`src/rtl/bep_pkg.sv`:
```
// Shared definitions for the BEP frame assembler: default sizes, FSM state
// encoding and the counter-width helper.
package bep_pkg;

   localparam int BEP_WORD_WIDTH_DEF = 8;
   localparam int BEP_TIMEOUT_DEF    = 64;

   typedef enum logic {
      IDLE    = 1'b0,
      COLLECT = 1'b1
   } bep_state_t;

   // Counter width for values 0..n-1, never narrower than one bit.
   function automatic int bep_cnt_w(input int n);
      return (n <= 2) ? 1 : $clog2(n);
   endfunction

endpackage

```
`src/rtl/bep_idle_timer.sv`:
```
// Saturating idle counter. 'expired' flags the cycle whose update makes the
// count reach TIMEOUT_CYCLES-1 without a clear.
module bep_idle_timer
   import bep_pkg::*;
#(
   parameter int TIMEOUT_CYCLES = BEP_TIMEOUT_DEF
) (
   input  logic clock,
   input  logic reset_n,
   input  logic enable,
   input  logic clear,
   output logic expired
);

   localparam int CW = bep_cnt_w(TIMEOUT_CYCLES);
   localparam logic [CW-1:0] CNT_LAST = CW'(TIMEOUT_CYCLES - 1);
   localparam logic [CW-1:0] CNT_PRE  = CW'(TIMEOUT_CYCLES - 2);

   logic [CW-1:0] count_q, count_d;

   always_comb begin
      count_d = count_q;
      if (clear) begin
         count_d = '0;
      end else if (enable && (count_q != CNT_LAST)) begin
         count_d = count_q + 1'b1;
      end
   end

   assign expired = enable && !clear && (count_q == CNT_PRE);

   always_ff @(posedge clock or negedge reset_n) begin
      if (!reset_n) begin
         count_q <= '0;
      end else begin
         count_q <= count_d;
      end
   end

endmodule

```
`src/rtl/bep_frame_assembler.sv`:
```
// Packs decided-bit strobes MSB-first into words, holds one word for the
// consumer, and closes frames after a period of bit-stream silence.
module bep_frame_assembler
   import bep_pkg::*;
#(
   parameter int WORD_WIDTH     = BEP_WORD_WIDTH_DEF,
   parameter int TIMEOUT_CYCLES = BEP_TIMEOUT_DEF
) (
   input  logic                                  clock,
   input  logic                                  reset_n,
   input  logic                                  bit_valid,
   input  logic                                  bit_value,
   output logic [WORD_WIDTH-1:0]                 word_data,
   output logic                                  word_valid,
   input  logic                                  word_ready,
   output logic                                  frame_end,
   output logic                                  frame_error,
   output logic [bep_cnt_w(WORD_WIDTH+1)-1:0]    partial_bits,
   output logic                                  overrun,
   input  logic                                  clear_overrun,
   output logic                                  busy
);

   localparam int BW = bep_cnt_w(WORD_WIDTH + 1);
   localparam logic [BW-1:0] LAST_BIT = BW'(WORD_WIDTH - 1);

   bep_state_t            state_q, state_d;
   logic [WORD_WIDTH-1:0] shift_q, shift_d;
   logic [BW-1:0]         bit_cnt_q, bit_cnt_d;
   logic [WORD_WIDTH-1:0] word_data_q, word_data_d;
   logic                  word_valid_q, word_valid_d;
   logic                  frame_end_q, frame_end_d;
   logic                  frame_error_q, frame_error_d;
   logic [BW-1:0]         partial_bits_q, partial_bits_d;
   logic                  overrun_q, overrun_d;

   logic [WORD_WIDTH-1:0] shift_next;
   logic                  transfer;
   logic                  complete;
   logic                  drop;
   logic                  timer_enable;
   logic                  timer_expired;

   assign shift_next   = {shift_q[WORD_WIDTH-2:0], bit_value};
   // Handshake: a word moves when word_valid & word_ready are both high at a
   // rising edge; word_valid never drops and word_data never changes before it.
   assign transfer     = word_valid_q && word_ready;
   assign timer_enable = (state_q == COLLECT);

   bep_idle_timer #(
      .TIMEOUT_CYCLES (TIMEOUT_CYCLES)
   ) u_idle_timer (
      .clock   (clock),
      .reset_n (reset_n),
      .enable  (timer_enable),
      .clear   (bit_valid),
      .expired (timer_expired)
   );

   always_comb begin
      state_d        = state_q;
      shift_d        = shift_q;
      bit_cnt_d      = bit_cnt_q;
      word_data_d    = word_data_q;
      word_valid_d   = word_valid_q;
      frame_end_d    = 1'b0;
      frame_error_d  = 1'b0;
      partial_bits_d = '0;
      overrun_d      = overrun_q;
      complete       = 1'b0;
      drop           = 1'b0;

      if (transfer) begin
         word_valid_d = 1'b0;
      end

      case (state_q)
         IDLE: begin
            if (bit_valid) begin
               shift_d   = shift_next;
               bit_cnt_d = BW'(1);
               state_d   = COLLECT;
            end
         end
         COLLECT: begin
            if (bit_valid) begin
               shift_d = shift_next;
               if (bit_cnt_q == LAST_BIT) begin
                  complete  = 1'b1;
                  bit_cnt_d = '0;
               end else begin
                  bit_cnt_d = bit_cnt_q + 1'b1;
               end
            end else if (timer_expired) begin
               // Stray bits of an unfinished word are reported and thrown away.
               state_d   = IDLE;
               bit_cnt_d = '0;
               shift_d   = '0;
               if (bit_cnt_q == '0) begin
                  frame_end_d = 1'b1;
               end else begin
                  frame_error_d  = 1'b1;
                  partial_bits_d = bit_cnt_q;
               end
            end
         end
         default: begin
            state_d = IDLE;
         end
      endcase

      if (complete) begin
         if (!word_valid_q || transfer) begin
            word_data_d  = shift_next;
            word_valid_d = 1'b1;
         end else begin
            drop = 1'b1;
         end
      end

      if (drop) begin
         overrun_d = 1'b1;
      end else if (clear_overrun) begin
         overrun_d = 1'b0;
      end
   end

   always_ff @(posedge clock or negedge reset_n) begin
      if (!reset_n) begin
         state_q        <= IDLE;
         shift_q        <= '0;
         bit_cnt_q      <= '0;
         word_data_q    <= '0;
         word_valid_q   <= 1'b0;
         frame_end_q    <= 1'b0;
         frame_error_q  <= 1'b0;
         partial_bits_q <= '0;
         overrun_q      <= 1'b0;
      end else begin
         state_q        <= state_d;
         shift_q        <= shift_d;
         bit_cnt_q      <= bit_cnt_d;
         word_data_q    <= word_data_d;
         word_valid_q   <= word_valid_d;
         frame_end_q    <= frame_end_d;
         frame_error_q  <= frame_error_d;
         partial_bits_q <= partial_bits_d;
         overrun_q      <= overrun_d;
      end
   end

   assign word_data    = word_data_q;
   assign word_valid   = word_valid_q;
   assign frame_end    = frame_end_q;
   assign frame_error  = frame_error_q;
   assign partial_bits = partial_bits_q;
   assign overrun      = overrun_q;
   assign busy         = (state_q == COLLECT);

endmodule

```
`config.mk`:
```
export PLATFORM = ihp-sg13g2
export DESIGN_NAME = bep_frame_assembler
export DESIGN_NICKNAME = d
export VERILOG_FILES = /design/src/rtl/bep_pkg.sv /design/src/rtl/bep_idle_timer.sv /design/src/rtl/bep_frame_assembler.sv
export SDC_FILE = /design/constraint.sdc
export NUM_CORES = 1
export LEC_CHECK = 0
export BUFFER_PORTS_ARGS = -buffer_cell sg13g2_buf_2
export CAP_MARGIN = 5
export CORE_MARGIN = 30
export CORE_UTILIZATION = 35
export CTS_BUF_LIST = sg13g2_buf_4
export DETAILED_ROUTE_END_ITERATION = 16
export HOLD_SLACK_MARGIN = 0.08
export SLEW_MARGIN = 20
export SYNTH_ARGS = -nofsm -noshare
export SYNTH_HDL_FRONTEND = slang
export SYNTH_SLANG_ARGS = --single-unit
export TNS_END_PERCENT = 100
```
`constraint.sdc`:
```
create_clock -name clock -period 1.3 [get_ports clock]
set_clock_uncertainty 0.2 [all_clocks]
set_input_delay 0.325 -clock clock [delete_from_list [all_inputs] [get_ports clock]]
set_output_delay 0.325 -clock clock [all_outputs]
set_load 0.02 [all_outputs]
```
# After elaboration in Yosys (flattened, before gate mapping)

Cells that the tools add are included.

Logic and storage cells: 67
Output and inout port bits: 17
Bits in registers: 34

Bitwise logic cells: 1
Eq/ne operators: 5
Multiplexer cells: 37
Add/subtract/negate cells: 2
Reductions and logical operators: 12

Operators by type and width:

| kind                                                                    | count |
|---|---|
| 4-bit two-way mux                                                       | 8 |
| 1-bit two-way mux                                                       | 21 |
| 7-bit two-way mux                                                       | 3 |
| 7-bit case mux with 2 select lines                                      | 1 |
| 6-bit two-way mux                                                       | 2 |
| 4-bit case mux with 2 select lines                                      | 1 |
| 6-bit by 1-bit adder with 6-bit output, second input constant           | 1 |
| 6-bit == test, second input constant                                    | 1 |
| 6-bit inequality test, second input constant                            | 1 |
| 4-bit by 1-bit adder with 4-bit output, second input constant           | 1 |
| 4-bit by 3-bit == test with 1-bit output, second input constant         | 1 |
| 1-bit logical AND                                                       | 4 |
| 4-bit zero test                                                         | 1 |
| 2-bit AND reduction                                                     | 2 |
| 2-bit nonzero test                                                      | 2 |
| 3-bit by 2-bit inequality test with 1-bit output, second input constant | 1 |
| 1-bit zero test                                                         | 2 |
| 2-bit inequality test, second input constant                            | 1 |
| 1-bit case mux with 2 select lines                                      | 1 |
| 1-bit logical OR                                                        | 1 |
| 1-bit NOT                                                               | 1 |

# Logic depth before layout (Yosys ltp)

Gate-level depths: netlist of run 1.

Depth in word-level cells: 6
Depth in mapped cells: 6

# By module

From an unflattened synthesis of run 1, not the netlist that was laid out.

Cell total of the unflattened synthesis: 123
Area total of the unflattened synthesis: 2565.6 um^2

Modules (own cells, without submodules):

| module              | instances | seq. area each (um^2) | cells an instance | area each (um^2) |
|---|---|---|---|---|
| bep_frame_assembler | 1         | 1371.7                | 92                | 2028.5 |
| bep_idle_timer      | 1         | 293.9                 | 31                | 537.1 |

# Worst setup path before layout of run 1

OpenSTA, ideal clock, no wires.

Path kind: register -> register
Start point: register state_q, in the netlist busy
End point: register word_data_q[0], in the netlist word_data[0]
Path buffers: 2
Setup time: 122 ps
Data arrival time: 899 ps
Path slack: 79 ps
Stages on the path, launching flop included: 7
Path through: dfrbpq_1 -> buf_8 -> nand2_1 -> or3_1 -> nor2b_1 -> buf_4 -> mux2_1

Longest elaborated chain between the ends: 2

Ends and longest elaborated chain:

| what                                 | line                       | text |
|---|---|---|
| start, declared                      | bep_frame_assembler.sv:27  | `bep_state_t state_q, state_d;` |
| start signal, assigned               | bep_frame_assembler.sv:140 | `state_q <= state_d;` |
| 1-bit two-way mux                    | bep_frame_assembler.sv:77  | `case (state_q)` |
| 2-bit AND reduction (no source line) | --                         |  |
| end signal, assigned                 | bep_frame_assembler.sv:143 | `word_data_q <= word_data_d;` |
| end, declared                        | bep_frame_assembler.sv:30  | `logic [WORD_WIDTH-1:0] word_data_q, word_data_d;` |

Every way passes these cells.
A chain may end at the register's enable or synchronous reset.

# Worst setup path after layout of run 1

Start point: register state_q, in the netlist busy
End point: output busy

RTL lines:

| what          | line                      | text |
|---|---|---|
| end, declared | bep_frame_assembler.sv:21 | `output logic busy` |

No word-level cell between the ends.

==> results of run 1 <==
registers in the layout, summed over array words and instances, names as in the netlist:
signal	cells
frame_error	1
word_valid	1
overrun	1
u_idle_timer.count_q	6
word_data	8
bit_cnt_q	4
busy	1
partial_bits	4
shift_q	7
frame_end	1
per-stage QoR:
| step | power [mW] | area, um2 |
|---|---|---|
| 2_1_floorplan | 1.94 | 2610 |
| 3_3_place_gp | 2.12 | 2910 |
| 3_5_place_dp | 2.13 | 2910 |
| 4_1_cts | 2.64 | 3080 |
| 5_1_grt | 2.72 | 3080 |
| 6_report | 2.62 | 3080 |
cell usage after synthesis, drive strengths merged:
cell type	instances	area [um2]
dfrbpq	34	1670
nand2	22	160
o21ai	13	118
mux2	9	163
a21oi	7	63.5
and2	6	54.4
nand2b	5	45.4
buf	4	52.6
nor3	4	43.5
inv	3	16.3
nor2	3	21.8
and3	2	25.4
and4	2	29.0
nand3	2	18.1
nor2b	2	18.1
nor4	2	32.7
a21o	1	12.7
nand3b	1	12.7
nand4	1	10.9
or3	1	12.7
xnor2	1	14.5
xor2	1	14.5
repair_timing:
action	in CTS	in global routing
endpoints found under the setup margin	0	1
hold endpoints to repair	0	0
gates resized for setup	0	1
area by class of cell:
type / count / area [um2]
clock buffer: 9 / 131
clock inverter: 6 / 32.7
fill: 425 / 4070
inverter: 3 / 16.3
multi-input combinational: 85 / 871
sequential: 34 / 1670
timing repair buffer: 41 / 361
report_power, final:
group	internal, mW	switching [mW]	total, mW
logic	0.184	0.201	0.385
clock network	0.267	0.250	0.517
registers	1.65	0.0634	1.71
final timing paths:
| kind | to | start | slack (ns) |
|---|---|---|---|
| worst max-delay path | busy | busy$_DFF_PN0_ | 0.09 |
| worst min-delay path | shift_q[0]$_DFFE_PN0P_ | bit_value | 0.09 |
| worst max register to register | partial_bits[2]$_DFF_PN0_ | u_idle_timer.count_q[4]$_DFFE_PN0P_ | 0.09 |
| worst min register to register | shift_q[6]$_DFFE_PN0P_ | shift_q[6]$_DFFE_PN0P_ | 0.11 |
| max in group asynchronous | partial_bits[0]$_DFF_PN0_ | reset_n | 0.50 |
| min in group asynchronous | word_data[1]$_DFFE_PN0P_ | reset_n | 0.14 |
cell families (layout without fill, tap and decap cells):
family	Yosys count	after routing	share of synthesized area
AND/OR/NAND/NOR	53	53	0.186
flip-flops	34	34	0.639
AO/OA/AOI/OAI	21	21	0.0745
multiplexers	9	9	0.0627
buffers and inverters	7	59	0.0265
XOR/XNOR	2	2	0.0111
critical path, delay by kind of cell (launching register included):
family	cells	cell delay (ns)
buf+inv	2	0.24
flops	1	0.23
per-layer routing:
metal	up-vias	GRT usage	wire length, um
Metal3	10	0.0430	1810
Metal2	479	0.0767	2620
Metal4	0	0	68
Metal5	-	0	0
Metal1	565	-	-
==> metrics list, run 1 <==
- In this run the worst path has a maximum fanout of 6.
* DP Wirelength: 3.52 mm
- Transition time at the pin with the least slew margin: 0.197 ns
- The area growth from synthesis to layout is 18.1%.
- Of the cells placed in the final design, the portion with a size suffix greater than 1 is 0.213.
- The number of global-route vias before repair was 1087.
* Setup slack of the critical path after layout: 0.0885 ns
- In the final timing run, aggregate negative setup slack is 0 ns.
- Final weighted congestion of routability-driven global placement: 0.518
- The clock period could shrink to 1.21 ns.
* Maximum level of the CTS H-tree: 3
* Deepest clock path buffer count: 2
- At the end of the flow the core is filled with cells to 0.431.
- STA puts the critical path data required time at 0.77 ns.
- Wire length of the first global-routing pass: 7.05 mm
- Measured against its own limit, the worst slew margin works out to 0.921.
- Summed over all cells, the static leakage comes to 271 nW.
- DR iter-0 viols: 50
* Type of the tightest min-delay check: in2reg
* Number of ports placed on the die boundary: 23
- Overall die area: 21400 um2
- After detailed routing, the number of remaining DRC violations is 0.
- After synthesis the cells add up to 2610 um2.
- CTS hold repair buffers: 0
- The tool flagged a number of max-cap violations equal to 0.
- The tightest hold path in the finished design has a slack of 0.0910 ns.
- Dividing the synthesized area by the synthesized cell count gives 20.7 um2.
* Kind of critical path: reg2out
- For this run, the total global-route usage over all layers was measured as 0.0290.
- The region available for standard cell placement spans 7150 um2.
* Die height: 146 um
- Final-report setup violation count: 0
* Number of antenna violations at the first check in global routing: 0
* Cell area power density: 851 nW/um2
* Peak VDD IR: 4610 uV
- In the routed layout, each cell is associated on average with a via count of 5.92.
* Root buffer cell: buf_4
- Die Width: 146 um
* Number of cell instances on the worst register-to-register path: 4
- Pins over their fanout limit: 0
- Most frequent cells in the layout: dfrbpq_1, buf_2, nand2_1
- Pin count of the biggest net entering global routing: 9
* Number of sinks on the clock net: 34
* Filler-free cell count of the finished design: 178
* Pre-Repair DR Iteration Count: 4
- The critical path goes through buf_2 -> buf_2.
- Number of buffers added by the clock tree synthesis step: 9
* Total number of vias: 1054
- Crit path largest cell delay: 0.23 ns
* Data arrival time of the worst path: 0.69 ns
- In the finished design, the share of the clock period the worst path needs comes to 0.932.
- After global routing the overflow that remains totals 0.
- Nets: 180
- Among the stages of the critical path, the cell type that occurs most often is buf_2.
- Number of buffers inserted to repair setup after CTS: 0
- The floorplan has 22 rows.
- Result of the run: finished clean
* Starting density of the core: 0.365
- Timing-limited maximum frequency: 0.825 GHz
- Yosys reg bits: 34
- Post-synthesis net count: 132
- TritonCTS built the clock tree.
- Number of placed instances with taps included: 163
- Setup repair after global routing missed its margin: no
* Endpoint kind of the worst setup timing path: output pin
* Routed wire per std cell: 25.3 um
- Element type at the critical path start: flip-flop
* Final Slew Violations: 0
* Commonest non-fill, non-tap cell in the layout: dfrbpq_1
- Synthesis warning total: 1
- Netlist cell types: 26
- After technology mapping, the gate count stands at 126.
- The number of antenna diodes in the final layout is 0.
- Port buffering added 22 buffers.
- Final hold violation count: 0
* Setup Slack @ Placement: -0.0193 ns
- For this design, the slowest cell found on the critical path is dfrbpq_1.
- Across the placement rows, the number of tap cells is 0.
- Number of nets with antenna violations after routing: 0
- Total Wirelength: 4.50 mm
- Counting instances, the worst hold path has a depth of 3.
- Post-CTS clock slew at the launch and capture registers of the worst setup and hold paths: 0.04 ns
* Sequential fraction of the synthesis area: 0.639
- Clock latency on the worst-skew pair: 0.21 ns
Power figures use the tool's default switching activity.
==> run 2, diff against run 1 <==
--- a/config.mk
+++ b/config.mk
@@ -7,11 +7,14 @@
 export LEC_CHECK = 0
 export BUFFER_PORTS_ARGS = -buffer_cell sg13g2_buf_2
 export CAP_MARGIN = 5
+export CELL_PAD_IN_SITES_DETAIL_PLACEMENT = 2
+export CELL_PAD_IN_SITES_GLOBAL_PLACEMENT = 2
 export CORE_MARGIN = 30
 export CORE_UTILIZATION = 35
 export CTS_BUF_LIST = sg13g2_buf_4
 export DETAILED_ROUTE_END_ITERATION = 16
 export HOLD_SLACK_MARGIN = 0.08
+export PLACE_DENSITY_LB_ADDON = 0.1
 export SLEW_MARGIN = 20
 export SYNTH_ARGS = -nofsm -noshare
 export SYNTH_HDL_FRONTEND = slang
==> metrics list, run 2 (synthesized netlist as in run 1, its figures left out) <==
- The flow ran to the end, and the final reports show no timing, DRC or antenna violations.
- Routed wire per std cell: 27.1 um (+7.1%)
* Starting density of the core: 0.365 (unchanged)
* # rows: 22 (unchanged)
- The global placer's final weighted congestion was 0.512 (-1.2%).
* Commonest non-fill, non-tap cell in the layout: dfrbpq_1
* Core area: 7150 um2 (unchanged)
* Post-CTS clock slew at the launch and capture registers of the worst setup and hold paths: 0.04 ns (about the same)
- Number of ports placed on the die boundary: 23 (unchanged)
* Number of cell instances on the worst register-to-register path: 4 (unchanged)
* DR iter-0 viols: 49 (-2.0%)
- The final worst setup slack is 0.0859 ns (-0.00261 ns).
* Critical hold path startpoint: bit_value
* Total DRC errors in the routed layout: 0 (unchanged)
* N_diodes: 0 (unchanged)
- The worst register-to-register path begins at u_idle_timer.count_q[5]$_DFFE_PN0P_.
* Data arrival time of the worst path: 1.11 ns (+0.42 ns)
- The cell sitting at the root of the clock tree is a buf_4.
- The sum of internal, switching and leakage power is 2.64 mW (+0.98%).
- Endpoint kind of the worst setup timing path: flip-flop
* Reported max-cap violation count: 0 (unchanged)
- The final design utilization is 0.438 (+0.00762).
- Shortest clock period the worst path allows after layout: 1.21 ns (+0.00261 ns)
* TritonCTS clock tree: done
* Total global-route track usage: 0.0332 (+0.00422)
* Nets: 184 (+2.2%)
* Cells on Worst Hold Path: 3 (unchanged)
- Cell area power density: 844 nW/um2 (-0.77%)
* Timing-limited maximum frequency: 0.824 GHz (-0.22%)
- The post-placement cell area was 2970 um2 (+1.9%).
* Number of buffers added by the clock tree synthesis step: 9 (unchanged)
* Most frequent cells in the layout: dfrbpq_1, buf_2, nand2_1
* Global routing usage on Metal4: 0 (unchanged)
- Wire length of the first global-routing pass: 7.83 mm (+11%)
- Hold path endpoint: shift_q[0]$_DFFE_PN0P_
* Maximum level of the CTS H-tree: 3 (unchanged)
* Number of antenna violations at the first check in global routing: 0 (unchanged)
- The number of tap cells added at floorplan is 0 (unchanged).
- Wl on Metal2: 2.61 mm (-0.53%)
- The cell count after placement is 167 (+2.5%).
- Flip-flop count of the largest register, all copies and words added: 8 (unchanged)
- Relative slew slack: 0.896 (-0.0254)
- The number of global-route vias before repair is 1167 (+7.4%).
- The reg2reg setup slack is 0.09 ns (about the same).
* Setup repair after global routing missed its margin: no
* DP Wirelength: 3.74 mm (+6.3%)
- The slew at the pin with the worst max-slew slack was 0.260 ns (+0.0636 ns).
- The endpoint identified for the worst register-to-register timing path is frame_error$_DFF_PN0_.
* Filler-free cell count of the finished design: 182 (+2.2%)
* Layer carrying the most global-route usage: Metal2
- Vias per std cell: 5.73 (-3.2%)
* Type of the tightest min-delay check: in2reg
* Final-report setup violation count: 0 (unchanged)
- Final Slew Violations: 0 (unchanged)
- CTS hold repair buffers: 0 (unchanged)
- Detail Route Metal4 WL: 0 um (-100%)
- Total number of vias: 1043 (-1.0%)
* Share of cells above drive strength 1: 0.225 (+0.0118)
* Kind of critical path: reg2reg
- Relative to the synthesized area, the layout overhead comes to 20.2%.
- Die Width: 146 um (unchanged)
* Total Wirelength: 4.92 mm (+9.5%)
* Deepest clock path buffer count: 2 (unchanged)
- Number of buffers inserted by port buffering: 22 (unchanged)
- The Metal2 usage was 0.0796 (+0.00293).
* Setup Slack @ Placement: -0.0352 ns (-0.0158 ns)
- Final std cell area, no fill: 3130 um2 (+1.8%)
- Die height: 146 um (unchanged)
* Number of sinks on the clock net: 34 (unchanged)
* Element type at the critical path start: flip-flop
- Metal3 Usage GRT: 0.0557 (+0.0127)
- Worst-path maximum fanout: 6 (unchanged)
* Pre-Repair DR Iteration Count: 4 (unchanged)
- The leakage power came to 262 nW (-3.2%).
* Total Metal3 wirelength after detailed routing: 2.31 mm (+28%)
- The total count of hold-check failures in the final report is 0 (unchanged).
- The required time of the critical path is 1.19 ns (+0.42 ns).
- The area enclosed by the die boundary was 21400 um2 (unchanged).
* Final Cycle Share: 0.934 (+0.00201)
- The total overflow reported by the global router was 0 (unchanged).
- Clock latency on the worst-skew pair: 0.22 ns (about the same)
- The antenna violation net count after detailed routing was 0 (unchanged).
* Pin count of the biggest net entering global routing: 9 (unchanged)
- Pins over their fanout limit: 0 (unchanged)
- The worst ir drop on vdd is 6070 uV (+32%).
run 2: cell count changes in the layout (fill, tap and decap cells not counted), sizes merged:
cell  change
buf       +4
run 2: how the worst max path moves through the flow:
stage,start,to,cells past startpoint,slack [ns]
after global placement,bit_valid,word_data[5]$_DFFE_PN0P_,6,-0.0006
after global routing,u_idle_timer.count_q[5]$_DFFE_PN0P_,frame_error$_DFF_PN0_,4,0.005
after detailed placement,bit_valid,word_data[5]$_DFFE_PN0P_,6,-0.04
after floorplan,busy$_DFF_PN0_,word_data[0]$_DFFE_PN0P_,6,0.08
final,u_idle_timer.count_q[5]$_DFFE_PN0P_,frame_error$_DFF_PN0_,4,0.09
after CTS,busy$_DFF_PN0_,word_data[0]$_DFFE_PN0P_,5,0.04
run 2: metrics by stage:
stage | hold WS, ns | setup TNS, ns
2_1_floorplan | 0.0749 | 0
5_1_grt | 0.0906 | 0
4_1_cts | 0.0801 | 0
3_5_place_dp | 0.0884 | -0.212
6_report | 0.0880 | 0
3_3_place_gp | 0.0838 | -0.00225
run 2: layout make-up:
cell class,instances,area [um2]
fillers,462,4010
flip-flops and latches,34,1670
multi-input cells,85,871
repair buffers,45,414
clock buffers,9,131
clock inverters,6,32.7
inverters,3,16.3
run 2: worst max-delay path, cell delays in order (launching register included):
cell and delay (ns):
dfrbpq_1 0.21, and4_1 0.21, nand3b_1 0.14, nor3_2 0.18, nor2b_1 0.14
run 2: per-layer routing:
metal / vias to the layer above / share of wire
Metal5: - / 0
Metal4: 0 / 0
Metal3: 0 / 0.47
Metal2: 476 / 0.53
Metal1: 567 / -
run 2: repair_timing:
action / 4_1_cts / 5_1_grt
endpoints found under the setup margin: 0 / 8
setup buffers: 0 / 0
resized for setup: 0 / 1
run 2: power breakdown:
group          total [mW]  internal (mW)  switching [mW]
combinational       0.397          0.188           0.209
sequential           1.72           1.65          0.0678
clock               0.527          0.267           0.259
total                2.64           2.11           0.535
